[src/rtl/router_pkt_reader_pkg.sv]
// Shared types and header field layout for the router destination-side packet reader.
package router_pkt_reader_pkg;

    typedef enum logic [2:0] {
        ST_IDLE,
        ST_WAIT,
        ST_HDR,
        ST_BODY,
        ST_DONE
    } rd_state_e;

    localparam int HDR_LEN_MSB       = 7;
    localparam int HDR_LEN_LSB       = 2;
    localparam int HDR_ADDR_W        = 2;
    localparam int SOFT_RESET_WINDOW = 30;

    localparam int LEN_W = HDR_LEN_MSB - HDR_LEN_LSB + 1;
    localparam int REM_W = LEN_W + 1;
    localparam int DLY_W = $clog2(SOFT_RESET_WINDOW);

endpackage

[src/rtl/router_parity_acc.sv]
// Bytewise XOR accumulator: clear, seed with the header, fold payload bytes,
// and compare against the received parity byte.
module router_parity_acc (
    input  logic       clk,
    input  logic       reset_n,
    input  logic       clear_i,
    input  logic       seed_i,
    input  logic       fold_i,
    input  logic [7:0] byte_i,
    output logic       mismatch_o
);

    logic [7:0] acc_q;
    logic [7:0] acc_d;

    always_comb begin
        acc_d = acc_q;
        if (clear_i) begin
            acc_d = '0;
        end else if (seed_i) begin
            acc_d = byte_i;
        end else if (fold_i) begin
            acc_d = acc_q ^ byte_i;
        end
    end

    always_ff @(posedge clk) begin
        if (!reset_n) begin
            acc_q <= '0;
        end else begin
            acc_q <= acc_d;
        end
    end

    assign mismatch_o = (acc_q != byte_i);

endmodule

[src/rtl/router_pkt_reader.sv]
// Router output-port packet reader: drains the port FIFO and splits header, payload, parity.
// Define ROUTER_PARITY_CHECK_EN to build the parity checker; otherwise parity_err is tied to 0.
module router_pkt_reader
    import router_pkt_reader_pkg::*;
#(
    parameter int READ_DELAY = 4
) (
    input  logic                  clk,
    input  logic                  reset_n,
    input  logic                  valid_out,
    input  logic [7:0]            data_out,
    input  logic                  soft_reset_in,
    output logic                  read_enb,
    output logic                  byte_valid,
    output logic [7:0]            byte_data,
    output logic [HDR_ADDR_W-1:0] pkt_addr,
    output logic [LEN_W-1:0]      pkt_len,
    output logic                  pkt_done,
    output logic                  parity_err
);

    // First read must land inside the router's soft-reset window.
    if (READ_DELAY < 0 || READ_DELAY > SOFT_RESET_WINDOW - 2) begin : g_bad_read_delay
        $error("router_pkt_reader: READ_DELAY out of range 0..28");
    end

    rd_state_e             state_q, state_d;
    logic [DLY_W-1:0]      dly_q, dly_d;
    logic [REM_W-1:0]      rem_q, rem_d;
    logic                  rd_pend_q, rd_pend_d;
    logic                  read_enb_q, read_enb_d;
    logic                  byte_valid_q, byte_valid_d;
    logic [7:0]            byte_data_q, byte_data_d;
    logic [HDR_ADDR_W-1:0] pkt_addr_q, pkt_addr_d;
    logic [LEN_W-1:0]      pkt_len_q, pkt_len_d;
    logic                  pkt_done_q, pkt_done_d;
    logic                  parity_err_q, parity_err_d;

    logic rd_fire;
    logic par_mismatch;

    assign rd_fire = read_enb_q & valid_out;

`ifdef ROUTER_PARITY_CHECK_EN
    logic acc_clear;
    logic acc_seed;
    logic acc_fold;

    assign acc_clear = soft_reset_in;
    assign acc_seed  = (state_q == ST_HDR) && rd_pend_q && !soft_reset_in;
    assign acc_fold  = (state_q == ST_BODY) && rd_pend_q && (rem_q > REM_W'(1)) && !soft_reset_in;

    router_parity_acc u_parity_acc (
        .clk        (clk),
        .reset_n    (reset_n),
        .clear_i    (acc_clear),
        .seed_i     (acc_seed),
        .fold_i     (acc_fold),
        .byte_i     (data_out),
        .mismatch_o (par_mismatch)
    );
`else
    assign par_mismatch = 1'b0;
`endif

    always_comb begin
        state_d      = state_q;
        dly_d        = dly_q;
        rem_d        = rem_q;
        rd_pend_d    = rd_fire;
        read_enb_d   = 1'b0;
        byte_valid_d = 1'b0;
        byte_data_d  = byte_data_q;
        pkt_addr_d   = pkt_addr_q;
        pkt_len_d    = pkt_len_q;
        pkt_done_d   = 1'b0;
        parity_err_d = parity_err_q;

        case (state_q)
            ST_IDLE: begin
                if (valid_out) begin
                    dly_d   = DLY_W'(READ_DELAY);
                    state_d = ST_WAIT;
                end
            end
            ST_WAIT: begin
                if (dly_q == '0) begin
                    read_enb_d = 1'b1;
                    state_d    = ST_HDR;
                end else begin
                    dly_d = dly_q - DLY_W'(1);
                end
            end
            ST_HDR: begin
                // Exactly one header read: drop the request on the accepting edge.
                read_enb_d = !rd_fire;
                if (rd_pend_q) begin
                    pkt_addr_d   = data_out[HDR_ADDR_W-1:0];
                    pkt_len_d    = data_out[HDR_LEN_MSB:HDR_LEN_LSB];
                    rem_d        = REM_W'(data_out[HDR_LEN_MSB:HDR_LEN_LSB]) + REM_W'(1);
                    parity_err_d = 1'b0;
                    state_d      = ST_BODY;
                end
            end
            ST_BODY: begin
                if (rd_pend_q) begin
                    rem_d = rem_q - REM_W'(1);
                    if (rem_q == REM_W'(1)) begin
                        parity_err_d = par_mismatch;
                        pkt_done_d   = 1'b1;
                        state_d      = ST_DONE;
                    end else begin
                        byte_valid_d = 1'b1;
                        byte_data_d  = data_out;
                    end
                end
                // Only request another byte if the one in flight still leaves some owed.
                read_enb_d = (REM_W'(rd_pend_d) < rem_d);
            end
            ST_DONE: begin
                state_d = ST_IDLE;
            end
            default: begin
                state_d = ST_IDLE;
            end
        endcase

        if (soft_reset_in) begin
            state_d      = ST_IDLE;
            dly_d        = '0;
            rem_d        = '0;
            rd_pend_d    = 1'b0;
            read_enb_d   = 1'b0;
            byte_valid_d = 1'b0;
            byte_data_d  = byte_data_q;
            pkt_addr_d   = pkt_addr_q;
            pkt_len_d    = pkt_len_q;
            pkt_done_d   = 1'b0;
            parity_err_d = parity_err_q;
        end
    end

    always_ff @(posedge clk) begin
        if (!reset_n) begin
            state_q      <= ST_IDLE;
            dly_q        <= '0;
            rem_q        <= '0;
            rd_pend_q    <= 1'b0;
            read_enb_q   <= 1'b0;
            byte_valid_q <= 1'b0;
            byte_data_q  <= '0;
            pkt_addr_q   <= '0;
            pkt_len_q    <= '0;
            pkt_done_q   <= 1'b0;
            parity_err_q <= 1'b0;
        end else begin
            state_q      <= state_d;
            dly_q        <= dly_d;
            rem_q        <= rem_d;
            rd_pend_q    <= rd_pend_d;
            read_enb_q   <= read_enb_d;
            byte_valid_q <= byte_valid_d;
            byte_data_q  <= byte_data_d;
            pkt_addr_q   <= pkt_addr_d;
            pkt_len_q    <= pkt_len_d;
            pkt_done_q   <= pkt_done_d;
            parity_err_q <= parity_err_d;
        end
    end

    assign read_enb   = read_enb_q;
    assign byte_valid = byte_valid_q;
    assign byte_data  = byte_data_q;
    assign pkt_addr   = pkt_addr_q;
    assign pkt_len    = pkt_len_q;
    assign pkt_done   = pkt_done_q;
    assign parity_err = parity_err_q;

endmodule

[config.mk]
export PLATFORM = ihp-sg13g2
export DESIGN_NAME = router_pkt_reader
export DESIGN_NICKNAME = d
export VERILOG_FILES = /design/src/rtl/router_pkt_reader_pkg.sv /design/src/rtl/router_parity_acc.sv /design/src/rtl/router_pkt_reader.sv
export SDC_FILE = /design/constraint.sdc
export NUM_CORES = 1
export LEC_CHECK = 0
export BUFFER_PORTS_ARGS = -buffer_cell sg13g2_buf_2
export CAP_MARGIN = 5
export CORE_MARGIN = 30
export CORE_UTILIZATION = 45
export DETAILED_ROUTE_END_ITERATION = 12
export PLACE_DENSITY = 0.68
export SLEW_MARGIN = 20
export SYNTH_ARGS = -nofsm -noshare
export SYNTH_HDL_FRONTEND = slang
export SYNTH_HIERARCHICAL = 1
export SYNTH_SLANG_ARGS = --single-unit
[constraint.sdc]
create_clock -name clk -period 1.8 [get_ports clk]
set_clock_uncertainty 0.2 [all_clocks]
set_input_delay 0.09 -clock clk [delete_from_list [all_inputs] [get_ports clk]]
set_output_delay 0.09 -clock clk [all_outputs]
set_load 0.005 [all_outputs]
==> metrics.cfg, run 1 <==
[run_status]
status=complete, no violations

[finish]
fin_util=0.5785
fillers=420
area_delta_synth_final_pct=25.19
final_nets=328
antenna_cells=0
drive_above_1_share=0.1379

[worst_setup_path]
crit_path_start_kind=input pin
slowest_stage=dlygate4sd3_1
startpoint=reset_n
reg2regPathDepth=6
r2r_start=rem_q[2]$_SDFFE_PP0P_
cpPeakStageDelay_ps=390
critical_path_class=input pin to flip-flop
endpoint=byte_data[3]$_SDFFE_PN0P_
crit_arrival_ps=1560
rrSetupSlack_ps=200
crit_fanout=8
cp.required_ps=1710
timing.rr.end=byte_data[3]$_SDFFE_PN0P_
end_kind=flip-flop
crit_chain=dlygate4sd3_1, buf_2, buf_1, buf_1, buf_2, nand3_1, o21ai_1, dlygate4sd3_1

[route]
dr.pass1.iters=4
top_layer_used=Metal4
wl_mm=6.734
drtAntennaViolNets=0
wl_per_cell_um=21.11
vias_per_cell=5.351
drt-initial-drc-count=118
drc=0
route.metal4.wl_um=35
wl_metal3_mm=2.806
vias=1707
wirelength_metal2_mm=3.892

[sta]
fmax_mhz=603.8
drv_fanout=0
maxSlewHeadroom=0.8702
hold_viol_final=0
setup_tns_ps=0
rsz0062_at_grt=no
drv_slew=0
tightest_slew_ps=325.5
period_needed_ps=1656
setup_viol=0
finalCritPeriodShare=0.9201

[floorplanning]
die_area_um2=22070
tap_cells=0
die_w_um=148.6
rows=23
core_area_um2=7637
die_h_um=148.6
initial_core_util=0.4621
io_pins=32

[yosys]
yosysWarnings=3
synth_area_um2=3529
ys_seq_elements=35
seq_area_frac_synth=0.4859
syn_area_per_cell_um2=15.83
synth_cell_types=32
synthCells=223

[hold_path]
min_from=byte_data[4]$_SDFFE_PN0P_
min_path_type=flip-flop to flip-flop

[grt]
first_global_vias=1796
globalRouteOverflowTotal=0
grt_start_max_net_pins=9
grt_pass1_wl_mm=10.89
grt.total_usage=0.04422
antenna_found_initial=0

[clock_network]
clkTransAtPathRegs_ps=40
root_buffer=buf_4
clock_latency_ps=220
clk_path_buf_depth=2
numCtsBuffers=9
cts_sinks=35
cts_tree=built
cts_max_level=3

[power_and_ir_drop]
power_density_nw_per_um2=344.7
ir_drop_mv=5.112
p_leak_nw=222.1

[place]
io_buffers=30
hpwl_mm=5.140
globalplace.congestion=0.5117

[run]
cap_violations=0

[logic make-up (layout without fill, tap and decap cells)]
kind of cell | Yosys count | after routing | synth area share
xor+xnor | 4 | 4 | 0.01645
buf+inv | 21 | 83 | 0.05759
mux | 9 | 9 | 0.04627
compound gates | 51 | 51 | 0.1408
other cells | 2 | 36 | 0.004113
flops | 35 | 35 | 0.4859
simple gates | 101 | 101 | 0.2489
[how the worst min path moves through the flow]
stage / to / cells past startpoint / slack [ps]
after floorplan: byte_data[0]$_SDFFE_PN0P_ / 2 / -5
after global placement: byte_data[0]$_SDFFE_PN0P_ / 3 / 70
after detailed placement: byte_data[0]$_SDFFE_PN0P_ / 3 / 70
after CTS: byte_data[4]$_SDFFE_PN0P_ / 2 / 90
after global routing: byte_data[0]$_SDFFE_PN0P_ / 2 / 110
final: byte_data[4]$_SDFFE_PN0P_ / 2 / 90
[metrics by stage]
stage / power (W) / cell area [µm²] / std cells / hold slack, ps / setup WS, ps
6_report: 0.001523 / 4418 / 319 / 90.14 / 143.8
5_1_grt: 0.001567 / 4418 / 319 / 110.4 / 45.08
4_1_cts: 0.001531 / 4416 / 319 / 94.41 / 157.7
3_5_place_dp: 0.001140 / 4013 / 290 / 73.36 / 374.8
3_3_place_gp: 0.001140 / 4013 / 290 / 71.94 / 377.2
2_1_floorplan: 0.001117 / 3776 / 257 / -4.937 / 474.0
[layout make-up]
class | count | area (µm²) | area share
Clock buffer | 9 | 130.6 | 0.02957
Tie cell | 36 | 261.3 | 0.05914
Clock inverter | 5 | 27.22 | 0.006160
Sequential cell | 35 | 1715 | 0.3881
Multi-Input combinational cell | 165 | 1597 | 0.3614
Timing Repair Buffer | 59 | 620.5 | 0.1405
Inverter | 10 | 67.13 | 0.01520
[cells in the mapped netlist (all sizes together)]
cell type / count / share of area
nor4: 2 / 0.0062
nor2: 19 / 0.040
dfrbpq: 35 / 0.49
or2: 2 / 0.0051
xor2: 1 / 0.0041
nand3b: 1 / 0.0036
nand3: 17 / 0.044
inv: 10 / 0.019
o21ai: 24 / 0.062
nor3: 13 / 0.033
xnor2: 3 / 0.012
or4: 2 / 0.0082
a21oi: 17 / 0.044
and2: 11 / 0.028
mux2: 9 / 0.046
and4: 1 / 0.0041
nand2b: 5 / 0.013
nand2: 22 / 0.046
tielo: 1 / 0.0021
tiehi: 1 / 0.0021
buf: 11 / 0.039
nor2b: 5 / 0.014
a221oi: 3 / 0.012
a22oi: 4 / 0.012
a21o: 3 / 0.011
nand4: 1 / 0.0031
[layout by cell type, fill, tap and decap left out]
master         instances
dfrbpq_1              35
tiehi                 35
buf_2                 31
o21ai_1               24
nand2_1               21
nor2_1                18
nand3_1               17
a21oi_1               17
dlygate4sd3_1         15
inv_1                 14
nor3_1                13
buf_1                 13
and2_1                11
mux2_1                 9
buf_4                  9
nand2b_1               5
nor2b_1                4
a22oi_1                4
a21o_1                 3
a221oi_1               3
xnor2_1                3
nor4_1                 2
or2_1                  2
or4_1                  2
nand3b_1               1
nand2_2                1
inv_8                  1
nand4_1                1
nor2b_2                1
nor2_2                 1
and4_1                 1
xor2_1                 1
tielo                  1
[timing repair]
action                                  in CTS  in global routing
endpoints found under the setup margin       0                  1
hold endpoints to repair                    27                  0
gates resized for setup                      0                  1
hold buffers                                15                  0
setup buffers                                0                  0
[per-layer routing]
metal / global-route usage / vias to the layer above
Metal5: 0 / -
Metal3: 0.06543 / 10
Metal2: 0.1173 / 746
Metal1: - / 951
Metal4: 0 / 0
[critical path: cells and delay by family]
kind                   cells  cell delay [ps]
buffers and inverters      6             1320
AO/OA/AOI/OAI              1               50
AND/OR/NAND/NOR            1               90
[flip-flops by register name, indices dropped and copies added, names as in the netlist, 2 cells and up]
name       cells
state_q        3
byte_data      8
dly_q          5
rem_q          7
pkt_len        6
pkt_addr       2
[power by group]
| group | internal, W | switching [W] |
|---|---|---|
| clock network | 0.000191 | 0.000185 |
| registers | 0.00105 | 0.00000265 |
| logic | 0.0000396 | 0.0000498 |
(Power assumes the default switching activity.)
==> run 2: changes to the inputs <==
- BUFFER_PORTS_ARGS: -buffer_cell sg13g2_buf_2 -> -buffer_cell sg13g2_buf_1
==> run 2 against run 1 <==
Flip-flop and latch count did not move. Die area did not move. Clock power barely moved. Cell area fell by 2.2%. Sequential share of layout area rose by 0.88 points. Utilization fell by 1.3 points. Non-clock buffer count fell by 2. Cell count fell by 0.63%. Setup slack improved by 31 ps.
==> metrics.cfg, run 2 (synthesized netlist as in run 1, its figures left out) <==
[finish]
multi_input_area_um2=1597  ; unchanged
final_nets=326  ; -0.61%
finalInstanceArea_um2=4320  ; -2.2%
fin_util=0.5657  ; -0.01283
final_cell_mix=buf_1, dfrbpq_1, tiehi, o21ai_1, nand2_1
layout_commonest_cell=buf_1
drive_above_1_share=0.04101  ; -0.09692
largest_reg_flops=8  ; unchanged
fillers=426  ; +1.4%
ff_latch_area_um2=1715  ; unchanged
antenna_cells=0  ; unchanged
area_delta_synth_final_pct=22.42

[sta]
setup_tns_ps=0  ; unchanged
tightest_slew_ps=340.7  ; +15.18 ps
finalCritPeriodShare=0.9027  ; -0.01743
setup_viol=0  ; unchanged
drv_fanout=0  ; unchanged
drv_slew=0  ; unchanged
hold_viol_final=0  ; unchanged
fmax_mhz=615.5  ; +1.9%
period_needed_ps=1625  ; -31.37 ps
maxSlewHeadroom=0.8641  ; -0.006053
rsz0062_at_grt=no

[route]
route.metal4.wl_um=89  ; +150%
vias=1763  ; +3.3%
drtAntennaViolNets=0  ; unchanged
drc=0  ; unchanged
dr.pass1.iters=4  ; unchanged
drt-initial-drc-count=143  ; +21%
wl_mm=6.931  ; +2.9%
wl_metal3_mm=2.869  ; +2.2%
vias_per_cell=5.562  ; +3.9%
wl_per_cell_um=21.86  ; +3.6%
wirelength_metal2_mm=3.972  ; +2.1%

[grt]
antenna_found_initial=0  ; unchanged
grt.total_usage=0.04485  ; +0.0006330
globalRouteOverflowTotal=0  ; unchanged
grt_start_max_net_pins=9  ; unchanged
first_global_vias=1771  ; -1.4%
grt_pass1_wl_mm=11.09  ; +1.8%

[run_status]
status=complete, no violations

[floorplanning]
die_area_um2=22070  ; unchanged
die_w_um=148.6  ; unchanged
initial_core_util=0.4621  ; unchanged
io_pins=32  ; unchanged
tap_cells=0  ; unchanged
core_area_um2=7637  ; unchanged
die_h_um=148.6  ; unchanged
rows=23  ; unchanged

[clock_network]
numCtsBuffers=9  ; unchanged
cts_resized=0  ; unchanged
clk_path_buf_depth=2  ; unchanged
clock_latency_ps=220  ; about the same
root_buffer=buf_4
cts_tree=built
cts_sinks=35  ; unchanged
clkTransAtPathRegs_ps=40  ; about the same
cts_max_level=3  ; unchanged

[place]
dpl-instance-area_um2=3952  ; -1.5%
io_buffers=30  ; unchanged
globalplace.congestion=0.5103  ; -0.27%
hpwl_mm=5.217  ; +1.5%

[worst_setup_path]
crit_arrival_ps=1540  ; -20 ps
end_kind=flip-flop
cp.required_ps=1710  ; about the same
crit_fanout=5  ; -3
crit_path_start_kind=flip-flop
critical_path_class=flip-flop to flip-flop

[power_and_ir_drop]
ir_drop_mv=2.800  ; -45%
power_density_nw_per_um2=351.9  ; +2.1%
power_w=0.001520  ; -0.16%
p_leak_nw=225.5  ; +1.6%

[hold_path]
min_path_type=flip-flop to flip-flop

[run]
cap_violations=0  ; unchanged

==> run 2: cell count changes in the layout (fill, tap and decap cells not counted), sizes merged <==
cell,before,now
dlygate4sd3,15,12
buf,53,54
==> run 2: final timing paths <==
path / start / end / slack [ps] / depth (start not counted)
hold / removal: byte_data[2]$_SDFFE_PN0P_ / byte_data[2]$_SDFFE_PN0P_ / 90 / 2
setup reg to reg: state_q[1]$_SDFFE_PP0P_ / pkt_len[5]$_SDFFE_PN0P_ / 180 / 6
setup / recovery: state_q[1]$_SDFFE_PP0P_ / pkt_len[5]$_SDFFE_PN0P_ / 180 / 6
hold reg to reg: byte_data[2]$_SDFFE_PN0P_ / byte_data[2]$_SDFFE_PN0P_ / 90 / 2
==> run 2: critical path, cell delays in order, from the launching register on <==
cell           delay (ps)
dfrbpq_1              190
nor2b_2               110
nand3_1               220
nor2_2                170
mux2_1                190
and2_1                 70
dlygate4sd3_1         370
==> run 2: what timing repair did <==
item / CTS / global route
setup buffers: 0 / 2
endpoints found under the hold margin: 18 / 0
endpoints found under the setup margin: 0 / 1
hold buffers: 12 / 0
==> run 2: layout make-up <==
class / instances / area share
clock inverters: 5 / 0.006300
multi-input cells: 165 / 0.3696
repair buffers: 57 / 0.1210
inverters: 10 / 0.01554
tie cells: 36 / 0.06048
flip-flops and latches: 35 / 0.3969
clock buffers: 9 / 0.03024
==> run 2: report_power, final <==
group	internal, W	switching [W]
Sequential	0.00105	0.00000265
Combinational	0.0000353	0.0000491
Clock	0.000191	0.000188
Total	0.00128	0.000239
==> run 2: stage by stage <==
stage                     setup WS [ps]  std cells  hold slack (ps)
after floorplan                   474.0        257           -4.937
after global placement            340.1        289            78.75
after detailed placement          331.9        289            77.25
after CTS                         38.61        315            91.97
after global routing              84.18        317            103.2
final                             175.2        317            89.64
==> run 2: routing by layer <==
layer | global-route usage | part of all wire
Metal4 | 0 | 0.013
Metal2 | 0.1228 | 0.57
Metal5 | 0 | 0
Metal3 | 0.06334 | 0.41
==> run 3: changes to the inputs <==
- PLACE_DENSITY: 0.68 -> 0.71
- clock period: 1.8 -> 1.38 ns (I/O delays scaled with it)
==> run 3 against run 2 <==
Flip-flop and latch count unchanged. First-iteration DRC count down 52%. Worst hold slack worse by 79 ps. Fmax up 25%. Count of clock-buffer cells in the layout unchanged. Sequential power up 30%. Critical path depth down 1. Critical path type unchanged. Largest cell class unchanged. Largest power group unchanged.
==> metrics.cfg, run 3 (synthesized netlist as in run 1, its figures left out) <==
[grt]
first_global_vias=1776  ; +0.28%
globalRouteOverflowTotal=0  ; unchanged
grt.total_usage=0.04431  ; -0.0005426
grt_pass1_wl_mm=10.98  ; -0.97%
antenna_found_initial=0  ; unchanged
grt_start_max_net_pins=9  ; unchanged

[route]
wl_mm=6.914  ; -0.25%
drc=0  ; unchanged
wirelength_metal2_mm=3.971  ; about the same
dr.pass1.iters=4  ; unchanged
drt-initial-drc-count=69  ; -52%
drtAntennaViolNets=0  ; unchanged
wl_per_cell_um=21.41  ; -2.1%
route.metal4.wl_um=110  ; +24%
vias_per_cell=5.313  ; -4.5%
vias=1716  ; -2.7%
top_layer_used=Metal5
wl_metal3_mm=2.807  ; -2.2%

[sta]
rsz0062_at_grt=yes
period_needed_ps=1304  ; -321.2 ps
setup_viol=0  ; unchanged
fmax_mhz=767.1  ; +25%
hold_viol_final=0  ; unchanged
drv_slew=0  ; unchanged
finalCritPeriodShare=0.9447  ; +0.04199
tightest_slew_ps=226.9  ; -113.8 ps
drv_fanout=0  ; unchanged
maxSlewHeadroom=0.9095  ; +0.04537

[worst_setup_path]
crit_fanout=7  ; +2
slowest_stage=dfrbpq_1
crit_arrival_ps=1190  ; -350 ps
r2r_start=state_q[0]$_SDFFE_PP0P_
crit_chain=nand3b_1, nor3_1, nand2_2, buf_2, o21ai_1
critical_path_class=flip-flop to flip-flop
cp.required_ps=1260  ; -450 ps
critPathTopFamily=simple AND/OR/NAND/NOR gates
crit_path_start_kind=flip-flop
rrSetupSlack_ps=80  ; -100 ps
crit_buf_inv=1  ; unchanged
timing.rr.end=byte_data[0]$_SDFFE_PN0P_
cpPeakStageDelay_ps=270  ; -100 ps
end_kind=flip-flop
reg2regPathDepth=5  ; -1

[power_and_ir_drop]
power_density_nw_per_um2=453.1  ; +29%
power_w=0.001978  ; +30%
p_leak_nw=219.4  ; -2.7%
ir_drop_mv=4.271  ; +53%

[floorplanning]
core_area_um2=7637  ; unchanged
die_area_um2=22070  ; unchanged
initial_core_util=0.4621  ; unchanged
die_h_um=148.6  ; unchanged
die_w_um=148.6  ; unchanged
io_pins=32  ; unchanged
tap_cells=0  ; unchanged
rows=23  ; unchanged

[run_status]
status=complete, no violations

[finish]
final_nets=332  ; +1.8%
layout_commonest_cell=buf_1
fillers=438  ; +2.8%
area_delta_synth_final_pct=23.70
largest_reg_flops=8  ; unchanged
final_cell_mix=buf_1, dfrbpq_1, tiehi, o21ai_1, nand2_1
finalInstanceArea_um2=4365  ; +1.0%
drive_above_1_share=0.05882  ; +0.01781
antenna_cells=0  ; unchanged

[clock_network]
cts_max_level=3  ; unchanged
clkTransAtPathRegs_ps=40  ; about the same
cts_tree=built
numCtsBuffers=9  ; unchanged
root_buffer=buf_4
cts_sinks=35  ; unchanged
clock_latency_ps=220  ; about the same
clk_path_buf_depth=2  ; unchanged

[place]
dpl-instance-area_um2=4032  ; +2.0%
io_buffers=30  ; unchanged
hpwl_mm=5.320  ; +2.0%
globalplace.congestion=0.5090  ; -0.25%

[hold_path]
min_from=soft_reset_in
holdPathStages=4  ; +2
min_path_type=input pin to flip-flop
whs_endpoint=byte_data[2]$_SDFFE_PN0P_

[run]
cap_violations=0  ; unchanged

run 3: cell count changes in the layout (fill, tap and decap cells not counted), sizes merged:
| cell | previous run | this run |
|---|---|---|
| buf | 54 | 62 |
| dlygate4sd3 | 12 | 10 |
run 3: power breakdown:
part           switching [W]  internal (W)
Combinational      0.0000637     0.0000459
Sequential        0.00000395       0.00137
Clock               0.000240      0.000250
run 3: worst max path at each step:
stage,end,startpoint,cells after the start
5_1_grt,byte_data[0]$_SDFFE_PN0P_,state_q[0]$_SDFFE_PP0P_,5
6_report,byte_data[0]$_SDFFE_PN0P_,state_q[0]$_SDFFE_PP0P_,5
2_1_floorplan,pkt_addr[0]$_SDFFE_PN0P_,state_q[1]$_SDFFE_PP0P_,6
3_3_place_gp,dly_q[3]$_SDFFE_PP0P_,state_q[0]$_SDFFE_PP0P_,6
4_1_cts,byte_data[0]$_SDFFE_PN0P_,rem_q[3]$_SDFFE_PP0P_,6
3_5_place_dp,byte_data[0]$_SDFFE_PN0P_,rem_q[4]$_SDFFE_PP0P_,6
run 3: tightest hold or removal path: stages:
cell	delay, ps
buf_1	110
nor3_1	70
nand2_2	80
o21ai_1	70
run 3: timing repair:
item                                    4_1_cts  5_1_grt
setup buffers                                 0        0
hold buffers                                 10        0
hold endpoints to repair                     23        0
resized for setup                             0        2
endpoints found under the setup margin        0        8
run 3: cell type report:
| cell class | instances | area [µm²] | area share |
|---|---|---|---|
| flip-flops and latches | 35 | 1715 | 0.3928 |
| multi-input cells | 165 | 1608 | 0.3682 |
| repair buffers | 63 | 557.0 | 0.1276 |
| tie cells | 36 | 261.3 | 0.05985 |
| clock buffers | 9 | 130.6 | 0.02993 |
| inverters | 10 | 67.13 | 0.01538 |
| clock inverters | 5 | 27.22 | 0.006234 |
run 3: layer usage:
layer | GRT usage | vias up
Metal1 | - | 959
Metal2 | 0.1160 | 733
Metal3 | 0.06671 | 21
Metal4 | 0 | 3
Metal5 | 0 | -
run 3: through the flow:
stage	setup TNS (ps)	hold slack (ps)	worst slack, ps	util	instances
floorplan	0	-25.94	53.95	-	257
global placement	0	59.14	80.24	0.5279	299
detailed placement	0	67.98	50.73	0.5279	299
CTS	0	3.306	34.24	0.5700	323
global route	-9.565	19.55	-9.565	0.5716	323
finish	0	10.38	76.36	0.5716	323
